===== src/rtl/mmb_burst_arbiter.sv =====
// mmb_burst_arbiter
//
// Shares one Avalon-MM style burst master port between two requesters.
// Arbitration is round-robin at burst granularity: once a requester wins,
// it owns the memory port for a whole write burst (never interleaved with
// the other requester) or for a single read command. Outstanding reads are
// remembered in a small tag FIFO so the returning data words are steered
// only to the requester that issued the read.
//
// Ports
//   clk, reset          clock, asynchronous active-high reset
//   sN_addr, sN_bcnt    requester N burst start address / burst length
//   sN_wreq, sN_wdat    requester N write request / write data
//   sN_rreq             requester N read request
//   sN_rdat, sN_rval    requester N read data / read data valid
//   sN_busy             requester N waitrequest
//   m_addr, m_bcnt      memory burst start address / burst length
//   m_wreq, m_wdat      memory write / write data
//   m_rreq              memory read
//   m_rdat, m_rval      memory read data / read data valid
//   m_busy              memory waitrequest
module mmb_burst_arbiter #(
    parameter int DWIDTH = 8,
    parameter int AWIDTH = 6,
    parameter int BWIDTH = 4,
    parameter int TDEPTH = 4
) (
    input  logic              clk,
    input  logic              reset,
    input  logic [AWIDTH-1:0] s0_addr,
    input  logic [BWIDTH-1:0] s0_bcnt,
    input  logic              s0_wreq,
    input  logic [DWIDTH-1:0] s0_wdat,
    input  logic              s0_rreq,
    output logic [DWIDTH-1:0] s0_rdat,
    output logic              s0_rval,
    output logic              s0_busy,
    input  logic [AWIDTH-1:0] s1_addr,
    input  logic [BWIDTH-1:0] s1_bcnt,
    input  logic              s1_wreq,
    input  logic [DWIDTH-1:0] s1_wdat,
    input  logic              s1_rreq,
    output logic [DWIDTH-1:0] s1_rdat,
    output logic              s1_rval,
    output logic              s1_busy,
    output logic [AWIDTH-1:0] m_addr,
    output logic [BWIDTH-1:0] m_bcnt,
    output logic              m_wreq,
    output logic [DWIDTH-1:0] m_wdat,
    output logic              m_rreq,
    input  logic [DWIDTH-1:0] m_rdat,
    input  logic              m_rval,
    input  logic              m_busy
);

    localparam int PW = $clog2(TDEPTH);
    localparam logic [BWIDTH-1:0] BONE = BWIDTH'(1);

    typedef enum logic [1:0] {IDLE, RD, WR} state_t;

    // A burst count of zero still moves one word.
    function automatic logic [BWIDTH-1:0] burst_len(input logic [BWIDTH-1:0] b);
        return (b == '0) ? BONE : b;
    endfunction

    state_t            state, state_nxt;
    logic              gnt_id, gnt_id_nxt;    // requester owning the port
    logic              last_id, last_id_nxt;  // round-robin pointer (last winner)
    logic [BWIDTH-1:0] wcnt, wcnt_nxt;        // write words still to accept

    // Grantee-selected request fields
    logic [AWIDTH-1:0] g_addr;
    logic [BWIDTH-1:0] g_bcnt;
    logic              g_wreq;
    logic              g_rreq;
    logic [DWIDTH-1:0] g_wdat;
    logic              g_busy;

    // Arbitration candidates
    logic              p0, p1;
    logic              pick;
    logic              pick_wreq;
    logic [BWIDTH-1:0] pick_bcnt;

    // Tag FIFO: one entry per accepted read command
    logic              tag_id_mem   [TDEPTH];
    logic [BWIDTH-1:0] tag_bcnt_mem [TDEPTH];
    logic [PW:0]       wr_ptr, rd_ptr;
    logic              tag_full, tag_empty;
    logic              tag_push, tag_pop;
    logic              head_id;
    logic [BWIDTH-1:0] head_bcnt;

    // Read return tracking
    logic [BWIDTH-1:0] ret_cnt;   // 0 = head burst not started yet
    logic [BWIDTH-1:0] ret_rem;
    logic              ret_take;

    always_comb begin
        g_addr = gnt_id ? s1_addr : s0_addr;
        g_bcnt = gnt_id ? s1_bcnt : s0_bcnt;
        g_wreq = gnt_id ? s1_wreq : s0_wreq;
        g_rreq = gnt_id ? s1_rreq : s0_rreq;
        g_wdat = gnt_id ? s1_wdat : s0_wdat;
    end

    // s0 wins a tie only when s1 was the last winner.
    always_comb begin
        p0        = s0_wreq | s0_rreq;
        p1        = s1_wreq | s1_rreq;
        pick      = !(p0 && (!p1 || last_id));
        pick_wreq = pick ? s1_wreq : s0_wreq;
        pick_bcnt = pick ? s1_bcnt : s0_bcnt;
    end

    always_comb begin
        tag_full  = (wr_ptr[PW] != rd_ptr[PW]) && (wr_ptr[PW-1:0] == rd_ptr[PW-1:0]);
        tag_empty = (wr_ptr == rd_ptr);
        head_id   = tag_id_mem[rd_ptr[PW-1:0]];
        head_bcnt = tag_bcnt_mem[rd_ptr[PW-1:0]];
    end

    always_comb begin
        state_nxt   = state;
        gnt_id_nxt  = gnt_id;
        last_id_nxt = last_id;
        wcnt_nxt    = wcnt;
        m_wreq      = 1'b0;
        m_rreq      = 1'b0;
        g_busy      = 1'b1;
        tag_push    = 1'b0;
        case (state)
            IDLE: begin
                if (p0 || p1) begin
                    gnt_id_nxt  = pick;
                    last_id_nxt = pick;
                    if (pick_wreq) begin
                        state_nxt = WR;
                        wcnt_nxt  = burst_len(pick_bcnt);
                    end else begin
                        state_nxt = RD;
                    end
                end
            end
            RD: begin
                // A full tag FIFO stalls the read even if a pop is in flight,
                // so the push never has to rely on the same-cycle pop.
                m_rreq = g_rreq & ~tag_full;
                g_busy = m_busy | tag_full;
                if (!g_rreq) begin
                    state_nxt = IDLE;
                end else if (m_rreq && !m_busy) begin
                    tag_push  = 1'b1;
                    state_nxt = IDLE;
                end
            end
            WR: begin
                m_wreq = g_wreq;
                g_busy = m_busy;
                if (g_wreq && !m_busy) begin
                    wcnt_nxt = wcnt - BONE;
                    if (wcnt == BONE) state_nxt = IDLE;
                end
            end
            default: state_nxt = IDLE;
        endcase
    end

    always_comb begin
        ret_rem  = (ret_cnt == '0) ? burst_len(head_bcnt) : ret_cnt;
        ret_take = m_rval & ~tag_empty;     // data with no owner is dropped
        tag_pop  = ret_take & (ret_rem == BONE);
    end

    assign m_addr  = g_addr;
    assign m_bcnt  = g_bcnt;
    assign m_wdat  = g_wdat;
    assign s0_busy = gnt_id ? 1'b1 : g_busy;
    assign s1_busy = gnt_id ? g_busy : 1'b1;
    assign s0_rdat = m_rdat;
    assign s1_rdat = m_rdat;
    assign s0_rval = ret_take & ~head_id;
    assign s1_rval = ret_take & head_id;

    always_ff @(posedge clk or posedge reset) begin
        if (reset) begin
            state   <= IDLE;
            gnt_id  <= 1'b0;
            last_id <= 1'b1;
            wcnt    <= '0;
            wr_ptr  <= '0;
            rd_ptr  <= '0;
            ret_cnt <= '0;
        end else begin
            state   <= state_nxt;
            gnt_id  <= gnt_id_nxt;
            last_id <= last_id_nxt;
            wcnt    <= wcnt_nxt;
            wr_ptr  <= wr_ptr + (PW+1)'(tag_push);
            rd_ptr  <= rd_ptr + (PW+1)'(tag_pop);
            if (ret_take) ret_cnt <= tag_pop ? '0 : ret_rem - BONE;
        end
    end

    // Tag storage holds payload only; validity comes from the pointers.
    always_ff @(posedge clk) begin
        if (tag_push) begin
            tag_id_mem[wr_ptr[PW-1:0]]   <= gnt_id;
            tag_bcnt_mem[wr_ptr[PW-1:0]] <= g_bcnt;
        end
    end

endmodule


===== config.mk =====
export PLATFORM = asap7
export DESIGN_NAME = mmb_burst_arbiter
export DESIGN_NICKNAME = d
export VERILOG_FILES = /design/src/rtl/mmb_burst_arbiter.sv
export SDC_FILE = /design/constraint.sdc
export NUM_CORES = 1
export LEC_CHECK = 0
export ABC_AREA = 1
export BUFFER_PORTS_ARGS = -buffer_cell BUFx2_ASAP7_75t_R
export CORE_MARGIN = 1
export CORE_UTILIZATION = 53
export CORNER = BC
export CTS_CLUSTER_DIAMETER = 40
export CTS_CLUSTER_SIZE = 28
export DETAILED_ROUTE_END_ITERATION = 7
export GPL_TIMING_DRIVEN = 0
export PLACE_DENSITY = 0.9
export SYNTH_ARGS = -nofsm -noshare
export SYNTH_HDL_FRONTEND = slang
export SYNTH_SLANG_ARGS = --single-unit

===== constraint.sdc =====
# times in ps, capacitances in fF
create_clock -name clk -period 270 [get_ports clk]
set_input_delay 40.5 -clock clk [delete_from_list [all_inputs] [get_ports clk]]
set_output_delay 40.5 -clock clk [all_outputs]
set_load 10 [all_outputs]

==> results of run 1 <==
-- metal layers --
layer / track usage (%) / wire, µm / vias up
M7: 0 / 0 / -
M3: 18.95 / 390 / 181
M1: - / - / 1210
M2: 16.67 / 239 / 1532
M6: 0 / 0 / 0
M5: 2.869 / 54 / 0
M4: 3.774 / 88 / 64
-- how the worst max path moves through the flow --
stage,startpoint,end,slack (ps),cells past startpoint
global placement,wr_ptr[1],s0_rval,32,7
detailed placement,wr_ptr[1],s0_rval,28,7
global route,rd_ptr[1],s0_rval,0.1,8
floorplan,wr_ptr[1],s0_rval,38,6
CTS,wr_ptr[0],s0_busy,0.1,9
finish,rd_ptr[1],s0_rval,6,8
-- cells in the final DEF, fill, tap and decap left out, types with 4 or more instances in the layout --
cell	n
OA21x2_ASAP7_75t_R	6
NAND2x2_ASAP7_75t_R	6
AOI21x1_ASAP7_75t_R	12
AO21x1_ASAP7_75t_R	44
NOR2x2_ASAP7_75t_R	7
NAND2x1_ASAP7_75t_R	17
BUFx3_ASAP7_75t_R	5
NOR2x1_ASAP7_75t_R	46
BUFx6f_ASAP7_75t_R	6
OAI21x1_ASAP7_75t_R	22
TIEHIx1_ASAP7_75t_R	18
DFFHQNx1_ASAP7_75t_R	20
XOR2x2_ASAP7_75t_R	7
AND2x2_ASAP7_75t_R	30
AO21x2_ASAP7_75t_R	4
BUFx2_ASAP7_75t_R	112
INVx1_ASAP7_75t_R	28
INVx2_ASAP7_75t_R	5
DFFASRHQNx1_ASAP7_75t_R	18
-- logic make-up (layout without fill, tap and decap cells) --
kind of cell           count (synthesis)  in the layout  share of synthesized area, %
AND/OR/NAND/NOR                      113            113                         27.88
AO/OA/AOI/OAI                         96             96                         25.39
XOR/XNOR                              10             10                         4.201
other                                  1             18                        0.1115
flip-flops                            38             38                         32.27
buffers and inverters                 63            159                         10.15
-- sequential cells by signal (all words and copies together), names as in the netlist --
signal,cells
wcnt,4
wr_ptr,3
ret_cnt,4
rd_ptr,3
gnt_id,1
tag_bcnt_mem,16
last_id,1
tag_id_mem,4
state,2
-- layout make-up --
cell class                      count  area share (%)
Sequential cell                    38           25.71
Tap cell                           62           3.673
Clock buffer                        8           1.600
Multi-Input combinational cell    219           45.82
Inverter                           34           3.229
Tie cell                           18           1.600
Timing Repair Buffer               88           13.48
Buffer                             29           4.887
-- stage by stage --
| stage | hold WS [ps] | cell area [µm²] | setup WS, ps | cells | power [µW] |
|---|---|---|---|---|---|
| 2_1_floorplan | 38.55 | 39.96 | 38.12 | 338 | 1547 |
| 3_3_place_gp | 40.50 | 47.82 | 32.31 | 483 | 1695 |
| 3_5_place_dp | 41.45 | 47.82 | 28.40 | 483 | 1713 |
| 4_1_cts | 26.47 | 48.89 | 0.1307 | 493 | 1856 |
| 5_1_grt | 27.44 | 49.22 | 0.1415 | 496 | 1931 |
| 6_report | 26.83 | 49.22 | 6.255 | 496 | 1870 |
-- what timing repair did --
item	CTS	global route
endpoints found under the setup margin	4	12
hold buffers	0	0
resized for setup	5	3
setup buffers	2	3
pin swaps	0	0
-- power groups by stage --
stage	Sequential, µW	Combinational, µW	Clock (µW)
finish	451	1280	135
global route	457	1330	141
CTS	455	1270	135
detailed placement	470	1240	0
global placement	466	1230	0
floorplan	458	1090	0
-- critical path: stages (launching register included) --
cell	delay (ps)
DFFASRHQNx1_ASAP7_75t_R	46
BUFx6f_ASAP7_75t_R	16
XOR2x2_ASAP7_75t_R	25
NOR2x2_ASAP7_75t_R	11
INVx1_ASAP7_75t_R	7
OA21x2_ASAP7_75t_R	26
INVx2_ASAP7_75t_R	14
NOR2x1_ASAP7_75t_R	9
BUFx2_ASAP7_75t_R	26
==> impl_summary.md, run 1 <==
Route
The via density per instance is 6.022. The first TritonRoute pass finished after 2 iterations. The remaining antenna violation count is 0. The remaining design rule violation count is 0. The wire length reported by the detailed router is 772 µm. The detailed router finished its first iteration with 58 violations. Summing over every cut layer, the via total after detailed routing is 2,987. The average wire per standard cell is 1.556 µm.

Synth
Sequential cells were found to cover 32.27% of the synthesized design area. The number of synthesized register bits is 38. For this run, the number of Yosys warnings is 1. The most common cell in the synthesized netlist is NOR2x1_ASAP7_75t_R.

The synthesized area per cell is 0.1222 µm². The most used flip-flop cell after synthesis is DFFHQNx1_ASAP7_75t_R. Counting distinct cell types in the post-synthesis netlist gives 32. The top cell type by total area after synthesis is DFFASRHQNx1_ASAP7_75t_R. The synthesized area is 39.22 µm². Sorting the synthesized cells by area gives the leading types as DFFASRHQNx1_ASAP7_75t_R 17%, DFFHQNx1_ASAP7_75t_R 15%, NOR2x1_ASAP7_75t_R 10%, AO21x1_ASAP7_75t_R 9.8%, AND2x2_ASAP7_75t_R 6.7%.

By count the netlist is led by 46 x NOR2x1_ASAP7_75t_R, 44 x AO21x1_ASAP7_75t_R, 30 x AND2x2_ASAP7_75t_R. The number of cells produced by synthesis is 321. The share of synthesized area in the top cell type comes to 17.40%.

Counting flops with an async set or reset pin after synthesis yields a share of 47.37%.

Pwr
Of the total power, the share spent switching nets is 50.14%. The design internal power is 932.4 µW. The share of total power dissipated in the clock network is 7.2%. In this run the power spent charging and discharging nets is 937.8 µW.

The analysis attributes to cell leakage a power of 0.02823 µW. The part of the total power dissipated in sequential elements is 24.1%. Of the total power, combinational logic draws 68.7%. Power spread over the standard cell area amounts to 37,990 nW/µm². The worst-case IR drop observed on VDD is 8.404 mV.

STA
The sum of negative setup slack is 0 ps. The smallest clock period supported by the final layout is computed as 263.7 ps. The final number of setup-violating endpoints is 0. Setup repair after global routing left no endpoint under its margin. Timing would allow up to 3792 MHz. After layout, the worst path uses 97.68% of the clock period. The slew at the pin with the worst max-slew slack is 121.5 ps.

The relative slew slack is 62.03%. The number of hold violations in the final report is 0. Across the routed clock network, the largest skew measured is 3.435 ps.

The final count of pins violating max slew is 0.

Setup path
The worst path arrival time is 223 ps. The setup path with the least slack is of type reg -> out. The reg-to-reg setup timing slack is 29 ps. The maximum fanout along the worst path is 6. The required time of the worst setup path is 230 ps. The path depth of the worst reg2reg path is 11.

The worst register-to-register path ends at rd_ptr[2]. In this run the critical register-to-register path is launched from rd_ptr[0]. The kind of capture point of the worst setup path is an output port. STA classifies the critical path startpoint as a register.

Cells and area
The area added between synthesis and finish is 25.50%. After the last flow step, the layout net total stands at 485. The share of layout cells above drive strength 1 is 45.16%. The number of fill cells is 395. The fraction of the core area covered by cells at the end of the flow is 68.93%. The footprint of the flip-flops and latches is 12.66 µm².

The area used by multi-input combinational logic is 22.56 µm². The number of antenna diodes in the final layout is 0.

GRT
Entering global routing, the biggest net connects 19 pins. The overall track demand over capacity in global routing is 8.712%. Summed over all layers, the global routing overflow is 0. The first-pass GRT wire length is 1.275 mm.

The via count of the first global-routing pass came to 2,996.

Floorplan
The area of the die is 112.4 µm². The top-level I/O count is 92. The vertical die dimension is 10.60 µm. The core region is 71.41 µm². The width of the chip is 10.60 µm.

Once the floorplan was initialized, standard cells occupied 54.92% of the core. The floorplan has 31 rows.

Place
After legalization and detailed placement, the total HPWL measured 638.1 µm. The final RePlAce weighted congestion is 0.5693. The count of buffers added on input and output ports is 83.

CTS
The CTS sink count is 38. The clock buffer count from CTS is 5. The clock input transition at the sequential cells of the worst setup and hold paths is 26 ps.

For the worst-skew pair, the clock arrives at the later sink with an insertion delay of 39 ps. The TritonCTS clock tree is built. The root buffer cell is BUFx2_ASAP7_75t_R. The clock tree synthesis step divided the H-tree into 2 levels.

The maximum clock path buffer count is 2.

Run status
The flow ran to the end, and the final reports show no timing, DRC or antenna violations.

Min path
The min-delay analysis places its worst path in the category in -> async.

Run
The tool flagged a number of max-cap violations equal to 0.
Power figures use the tool's default switching activity.
==> run 2, diff against run 1 <==
- CORE_MARGIN: 1 -> default
- CORE_UTILIZATION: 53 -> 57
- CTS_BUF_LIST: default -> BUFx16f_ASAP7_75t_R
- PLACE_DENSITY: 0.9 -> 0.95
- clock period: 270 -> 310 ps (I/O delays scaled with it)
==> impl_summary.md, run 2 (synthesis gave the netlist of run 1 again) <==
STA
At the pin with the least slew margin, the transition time is 115.7 ps. Setup repair after global routing left no endpoint under its margin. Setup total negative slack on the finished layout was measured at 0 ps. The shortest period the worst path allows is 279.0 ps. Of the available clock period, the critical path in the final layout requires 90.01%. Headroom to the max-slew limit came out at 63.83%.

The maximum clock frequency is 3584 MHz. The setup clock skew after layout is 2.359 ps. The final count of pins violating max slew is 0. The number of hold violations in the final report came to 0. The final number of setup-violating endpoints is 0.

Route
The number of design-rule violations left by the first detailed-router iteration is 69. After detailed routing, the average wire length per cell comes to 1.597 µm. The via density per instance is 6.143.

The remaining antenna violation count is 0. The number of search-and-repair iterations in the first detailed-routing pass is 3. The wire length reported by the detailed router is 781 µm. The number of vias after detailed routing is 3,004. After detailed routing, the number of remaining DRC violations is 0.

CTS
The H-tree level count is 2. The root buffer cell is BUFx16f_ASAP7_75t_R. The clock input transition at the sequential cells of the worst setup and hold paths is 8 ps. The clock buffer count from CTS is 5. The count of hold buffers inserted by post-cts repair is 0. Clock tree synthesis found a total of 38 sinks. TritonCTS built the clock tree. Once the clock tree was built, the setup fixing pass inserted 0 buffers. The insertion delay to the later sink of the worst-skew pair is 31 ps. The post-cts repair resize count is 0. Counting along the longest clock path gives a buffer depth of 2.

Pwr
In this run the static leakage power is 0.02865 µW. For this design the ratio of total power to cell area is 34,790 nW/µm². The worst ir drop on vdd is 7.118 mV.

Place
Detailed placement finished with a half-perimeter wire length of 649 µm. In this run the tool buffered the top-level ports with 83 buffer cells. The final RePlAce weighted congestion is 0.5698.

Cells and area
The most frequent standard cell in the layout excluding fill and tap cells is BUFx2_ASAP7_75t_R. For this run, the share of the core covered by cells in the final layout is 74.07%. The footprint of the flip-flops and latches is 12.66 µm². The share of layout cells above drive strength 1 is 44.06%.

The area used by multi-input combinational logic is 22.54 µm². The area added between synthesis and finish is 26.39%. After filler insertion, the fill cell instance count of the layout stands at 334. After the last flow step, the layout net total stands at 480. The repair_antennas step left the layout with diodes totalling 0.

The number of flip-flops under the largest register name is 16. The library cells used most frequently in the layout, excluding fill and tap cells, are 108 x BUFx2_ASAP7_75t_R, 46 x NOR2x1_ASAP7_75t_R, 44 x AO21x1_ASAP7_75t_R.

Setup path
STA puts the critical path data required time at 264 ps. STA classifies the critical path endpoint as an output port. By instance count, the cell type seen most on the critical path is INVx1_ASAP7_75t_R.

STA puts the critical path data arrival time at 233 ps. Of all nets on the critical path, the largest fanout is 6. The critical path in this run is classified as reg -> out. The largest incremental delay on the critical path is 62 ps. The startpoint type of the worst setup path is a register.

Traced cell by cell, the critical path runs through XOR2x2 > NOR2x2 > INVx1 > OA21x2 > INVx1 > NOR2x1 > BUFx2. The cell at the slowest stage of the critical path is DFFASRHQNx1_ASAP7_75t_R.

Min path
The worst hold path belongs to the class reg -> reg.

Run
Max-cap violations in this run came to 0.

Floorplan
The row count is 30. The top-level I/O count is 92. The area of the core is 66.92 µm². The width of the chip is 10.30 µm. From bottom edge to top edge, the die measures 10.30 µm.

The area of the die is 106.0 µm². The initial standard-cell utilization of the core is 58.61%.

Run status
The run finished with clean final reports.

GRT
The first-pass GRT wire length is 1.300 mm. Entering global routing, the biggest net connects 19 pins. The via count of the first global-routing pass is 3,007. Summed over all layers, the global routing overflow is 0. The overall track demand over capacity in global routing is 9.298%.
[run 2: path summary, 6_finish.rpt]
kind	from	endpoint	slack, ps	cells after the start
max in group asynchronous	reset	last_id	220	2
min in group asynchronous	reset	wcnt[0]	43	2
hold reg to reg	wr_ptr[2]	wr_ptr[2]	42	1
hold / removal	wr_ptr[2]	wr_ptr[2]	42	1
setup / recovery	wr_ptr[1]	s0_rval	31	7
setup reg to reg	state[0]	tag_bcnt_mem[3][1]	83	11
[run 2: worst max-delay path, delay by kind of cell, from the launching register on]
family / cells / cell delay, ps
AOI/OAI and AO/OA: 1 / 25
xor gates and xnor gates: 1 / 37
buffers and inverters: 3 / 55
DFF: 1 / 62
and+or+nand+nor: 2 / 21
[run 2: layer usage]
layer	global-route usage (%)	vias up	routed length, µm
M1	-	1200	-
M2	16.91	1545	231
M3	19.75	202	399
M4	4.828	57	97
M5	3.855	0	51
M6	0	0	0
M7	0	-	0
[run 2: cell type report]
class / instances / area share [%]
Clock inverter: 3 / 0.4118
Buffer: 29 / 4.853
Sequential cell: 38 / 25.53
Tie cell: 18 / 1.588
Clock buffer: 5 / 3.235
Multi-Input combinational cell: 219 / 45.47
Tap cell: 60 / 3.529
Timing Repair Buffer: 83 / 12.21
Inverter: 34 / 3.176
[run 2: power breakdown]
group / internal (µW) / switching, µW / leakage (µW)
sequential: 317 / 87.0 / 0.00474
clock: 151 / 82.6 / 0.00176
combinational: 423 / 664 / 0.0222
[run 2: through the flow]
| step | power (µW) | area, µm² | cells | hold WS, ps | worst slack (ps) |
|---|---|---|---|---|---|
| floorplan | 1348 | 39.96 | 338 | 38.55 | 72.12 |
| global placement | 1476 | 47.76 | 481 | 40.50 | 66.58 |
| detailed placement | 1494 | 47.76 | 481 | 41.81 | 64.75 |
| CTS | 1728 | 49.57 | 489 | 42.13 | 31.11 |
| global route | 1776 | 49.57 | 489 | 43.22 | 26.03 |
| finish | 1725 | 49.57 | 489 | 41.64 | 30.98 |
==> run 3, diff against run 2 <==
- CTS_BUF_LIST: BUFx16f_ASAP7_75t_R -> BUFx4_ASAP7_75t_R BUFx8_ASAP7_75t_R BUFx16f_ASAP7_75t_R
==> impl_summary.md, run 3 (synthesis gave the netlist of run 1 again) <==
Setup path
The source of the worst register-to-register timing path is state[0]. The kind of capture point of the worst setup path is an output port. The required time of the worst setup path is 264 ps. The cell at the slowest stage of the critical path is DFFASRHQNx1_ASAP7_75t_R. The signal on the critical path passes through XOR2x2 > NOR2x2 > INVx1 > OA21x2 > INVx1 > NOR2x1 > BUFx2.

Data arrives at the worst endpoint at 245 ps. The startpoint type of the worst setup path is a register. Setup slack on the worst reg-to-reg path comes out at 84 ps.

The largest incremental delay on the critical path is 64 ps. The maximum fanout along the worst path is 6. The path depth of the worst reg2reg path is 11. The class of the most critical setup path is reg -> out.

The critical path's top delay family is flip-flops. The most prevalent standard cell on the critical path is INVx1_ASAP7_75t_R. The number of buffer and inverter stages on the critical path is 3. The endpoint identified for the worst register-to-register timing path is tag_bcnt_mem[3][2].

CTS
In this run, post-CTS hold repair placed 0 buffers. The number of setup buffers added after CTS is 0. The maximum clock path buffer count is 2. Clock-pin slew was measured on the worst setup and hold paths at 19 ps. CTS placed an instance of BUFx4_ASAP7_75t_R at the clock tree root. In this run, post-CTS repair resized a total of 0 instances.

The CTS sink count is 38. The number of clock buffers added by TritonCTS is 5. TritonCTS built the clock tree. The H-tree generated during clock tree synthesis spans 2 levels.

The insertion delay to the later sink of the worst-skew pair is 42 ps.

Run
Across the run, the number of max-cap violations was 0.

GRT
Entering global routing, the biggest net connects 19 pins. Global routing used 9.093% of the available tracks. The via count of the first global-routing pass is 3,012. The first global-routing pass estimated 1.276 mm of wire.

The total overflow left after global routing is 0.

STA
At the pin with the least slew margin, the transition time is 115.2 ps. The worst slack on hold paths is 29.85 ps. The setup clock skew after layout is 2.649 ps. Counting I/O delays and the setup requirement, the final critical path takes 291.7 ps.

The number of hold violations in the final report came to 0. Derived from the worst setup path, the maximum achievable clock frequency is 3428 MHz. Setup repair after global routing left no endpoint under its margin. The final count of pins violating max slew is 0. The relative slew slack is 64.00%. The final critical path takes up 94.09% of the cycle. In the final timing run, aggregate negative setup slack is 0 ps.

Setup violations remaining at the end of the flow were counted as 0.

Floorplan
The area of the core is 66.92 µm². After floorplanning, the core was divided into 30 placement rows. In this run the vertical extent of the chip is 10.30 µm.

The top-level I/O count is 92. The die covers 106.0 µm². The width of the chip is 10.30 µm. The initial utilization of the core area, before any placement, comes to 58.61%.

Route
In this run, the number of DRC markers left after iteration 0 of detailed routing was 63. After detailed routing, the total wire length is 763 µm. The remaining antenna violation count is 0. After detailed routing, the M4 layer carries 94 µm of wire. The average wire per standard cell is 1.560 µm. Summed over all nets, wire length on M3 after detailed routing comes to 390 µm. The number of vias after detailed routing is 2,929. The M2 wire length is 227 µm. The remaining design rule violation count is 0. The via density per instance is 5.990. The first detailed-routing pass took 3 iterations.

Cells and area
The area growth from synthesis to layout is 23.90%. After the last flow step, the layout net total stands at 480. The number of flip-flops under the largest register name is 16. The library cells used most frequently in the layout, excluding fill and tap cells, are 108 x BUFx2_ASAP7_75t_R, 46 x NOR2x1_ASAP7_75t_R, 44 x AO21x1_ASAP7_75t_R. The post-route netlist has 44.06% of its cells at a drive strength greater than 1. The antenna diode count is 0. The most frequent standard cell in the layout excluding fill and tap cells is BUFx2_ASAP7_75t_R. After the flow finishes, the layout carries non-filler instances totaling 489.

Pwr
In this run, the clock network consumes 7.6% of the power. The switching component of the power is 813.6 µW. Net switching is 50.63% of the power. The total power is 1607 µW. Registers are responsible for 25.0% of the overall power. Cell internal power was estimated by the tool at 793.3 µW. In this run the static leakage power is 0.02752 µW. Dividing total power by cell area gives a power density of 33,070 nW/µm². The share of total power dissipated in combinational logic is 67.5%.

The worst ir drop on vdd is 7.170 mV.

Place
In this run, placement finished with an instance count of 481. At the end of routability-driven placement, the weighted congestion stood at 0.5698. Once detailed placement completed, the half-perimeter wirelength came to 649 µm. The number of port buffers is 83.

Run status
The run finished with clean final reports.

Min path
The class of the worst hold path is in -> async.
-- run 3: cell count changes in the layout (fill, tap and decap cells not counted), sizes merged --
cell / delta
INV: -1
BUF: +1
-- run 3: cell type report --
class	count	area (µm²)
Multi-Input combinational cell	219	22.54
Fill cell	345	18.33
Sequential cell	38	12.66
Timing Repair Buffer	83	6.051
Buffer	29	2.406
Tap cell	60	1.750
Inverter	34	1.575
Tie cell	18	0.7873
Clock buffer	6	0.6853
Clock inverter	2	0.1458
-- run 3: worst max-delay path by stage --
| stage | start | end | slack [ps] | cells after the start |
|---|---|---|---|---|
| 2_1_floorplan | wr_ptr[1] | s0_rval | 72 | 6 |
| 3_3_place_gp | wr_ptr[1] | s0_rval | 67 | 7 |
| 3_5_place_dp | wr_ptr[1] | s0_rval | 65 | 7 |
| 4_1_cts | wr_ptr[1] | s0_rval | 18 | 7 |
| 5_1_grt | wr_ptr[1] | s0_rval | 13 | 7 |
| 6_report | wr_ptr[1] | s0_rval | 18 | 7 |
-- run 3: routing by layer --
layer / part of all wire [%] / up-vias / global-route usage, %
M5: 6.6 / 0 / 3.777
M4: 12 / 58 / 4.716
M3: 51 / 180 / 19.52
M7: 0 / - / 0
M6: 0 / 0 / 0
M2: 30 / 1491 / 16.29
M1: - / 1200 / -
-- run 3: metrics by stage --
step           instance area [µm²]  utilization, %  worst slack, ps
6_report                     48.60           72.61            18.32
3_3_place_gp                 47.76           71.37            66.58
4_1_cts                      48.60           72.61            18.37
5_1_grt                      48.60           72.61            12.77
3_5_place_dp                 47.76           71.37            64.75
2_1_floorplan                39.96               -            72.12
-- run 3: power groups by stage --
| stage | Clock (µW) | Combinational [µW] | Sequential [µW] |
|---|---|---|---|
| floorplan | 0 | 949 | 399 |
| global placement | 0 | 1070 | 406 |
| detailed placement | 0 | 1090 | 408 |
| CTS | 123 | 1090 | 401 |
| global route | 127 | 1130 | 406 |
| finish | 122 | 1080 | 401 |
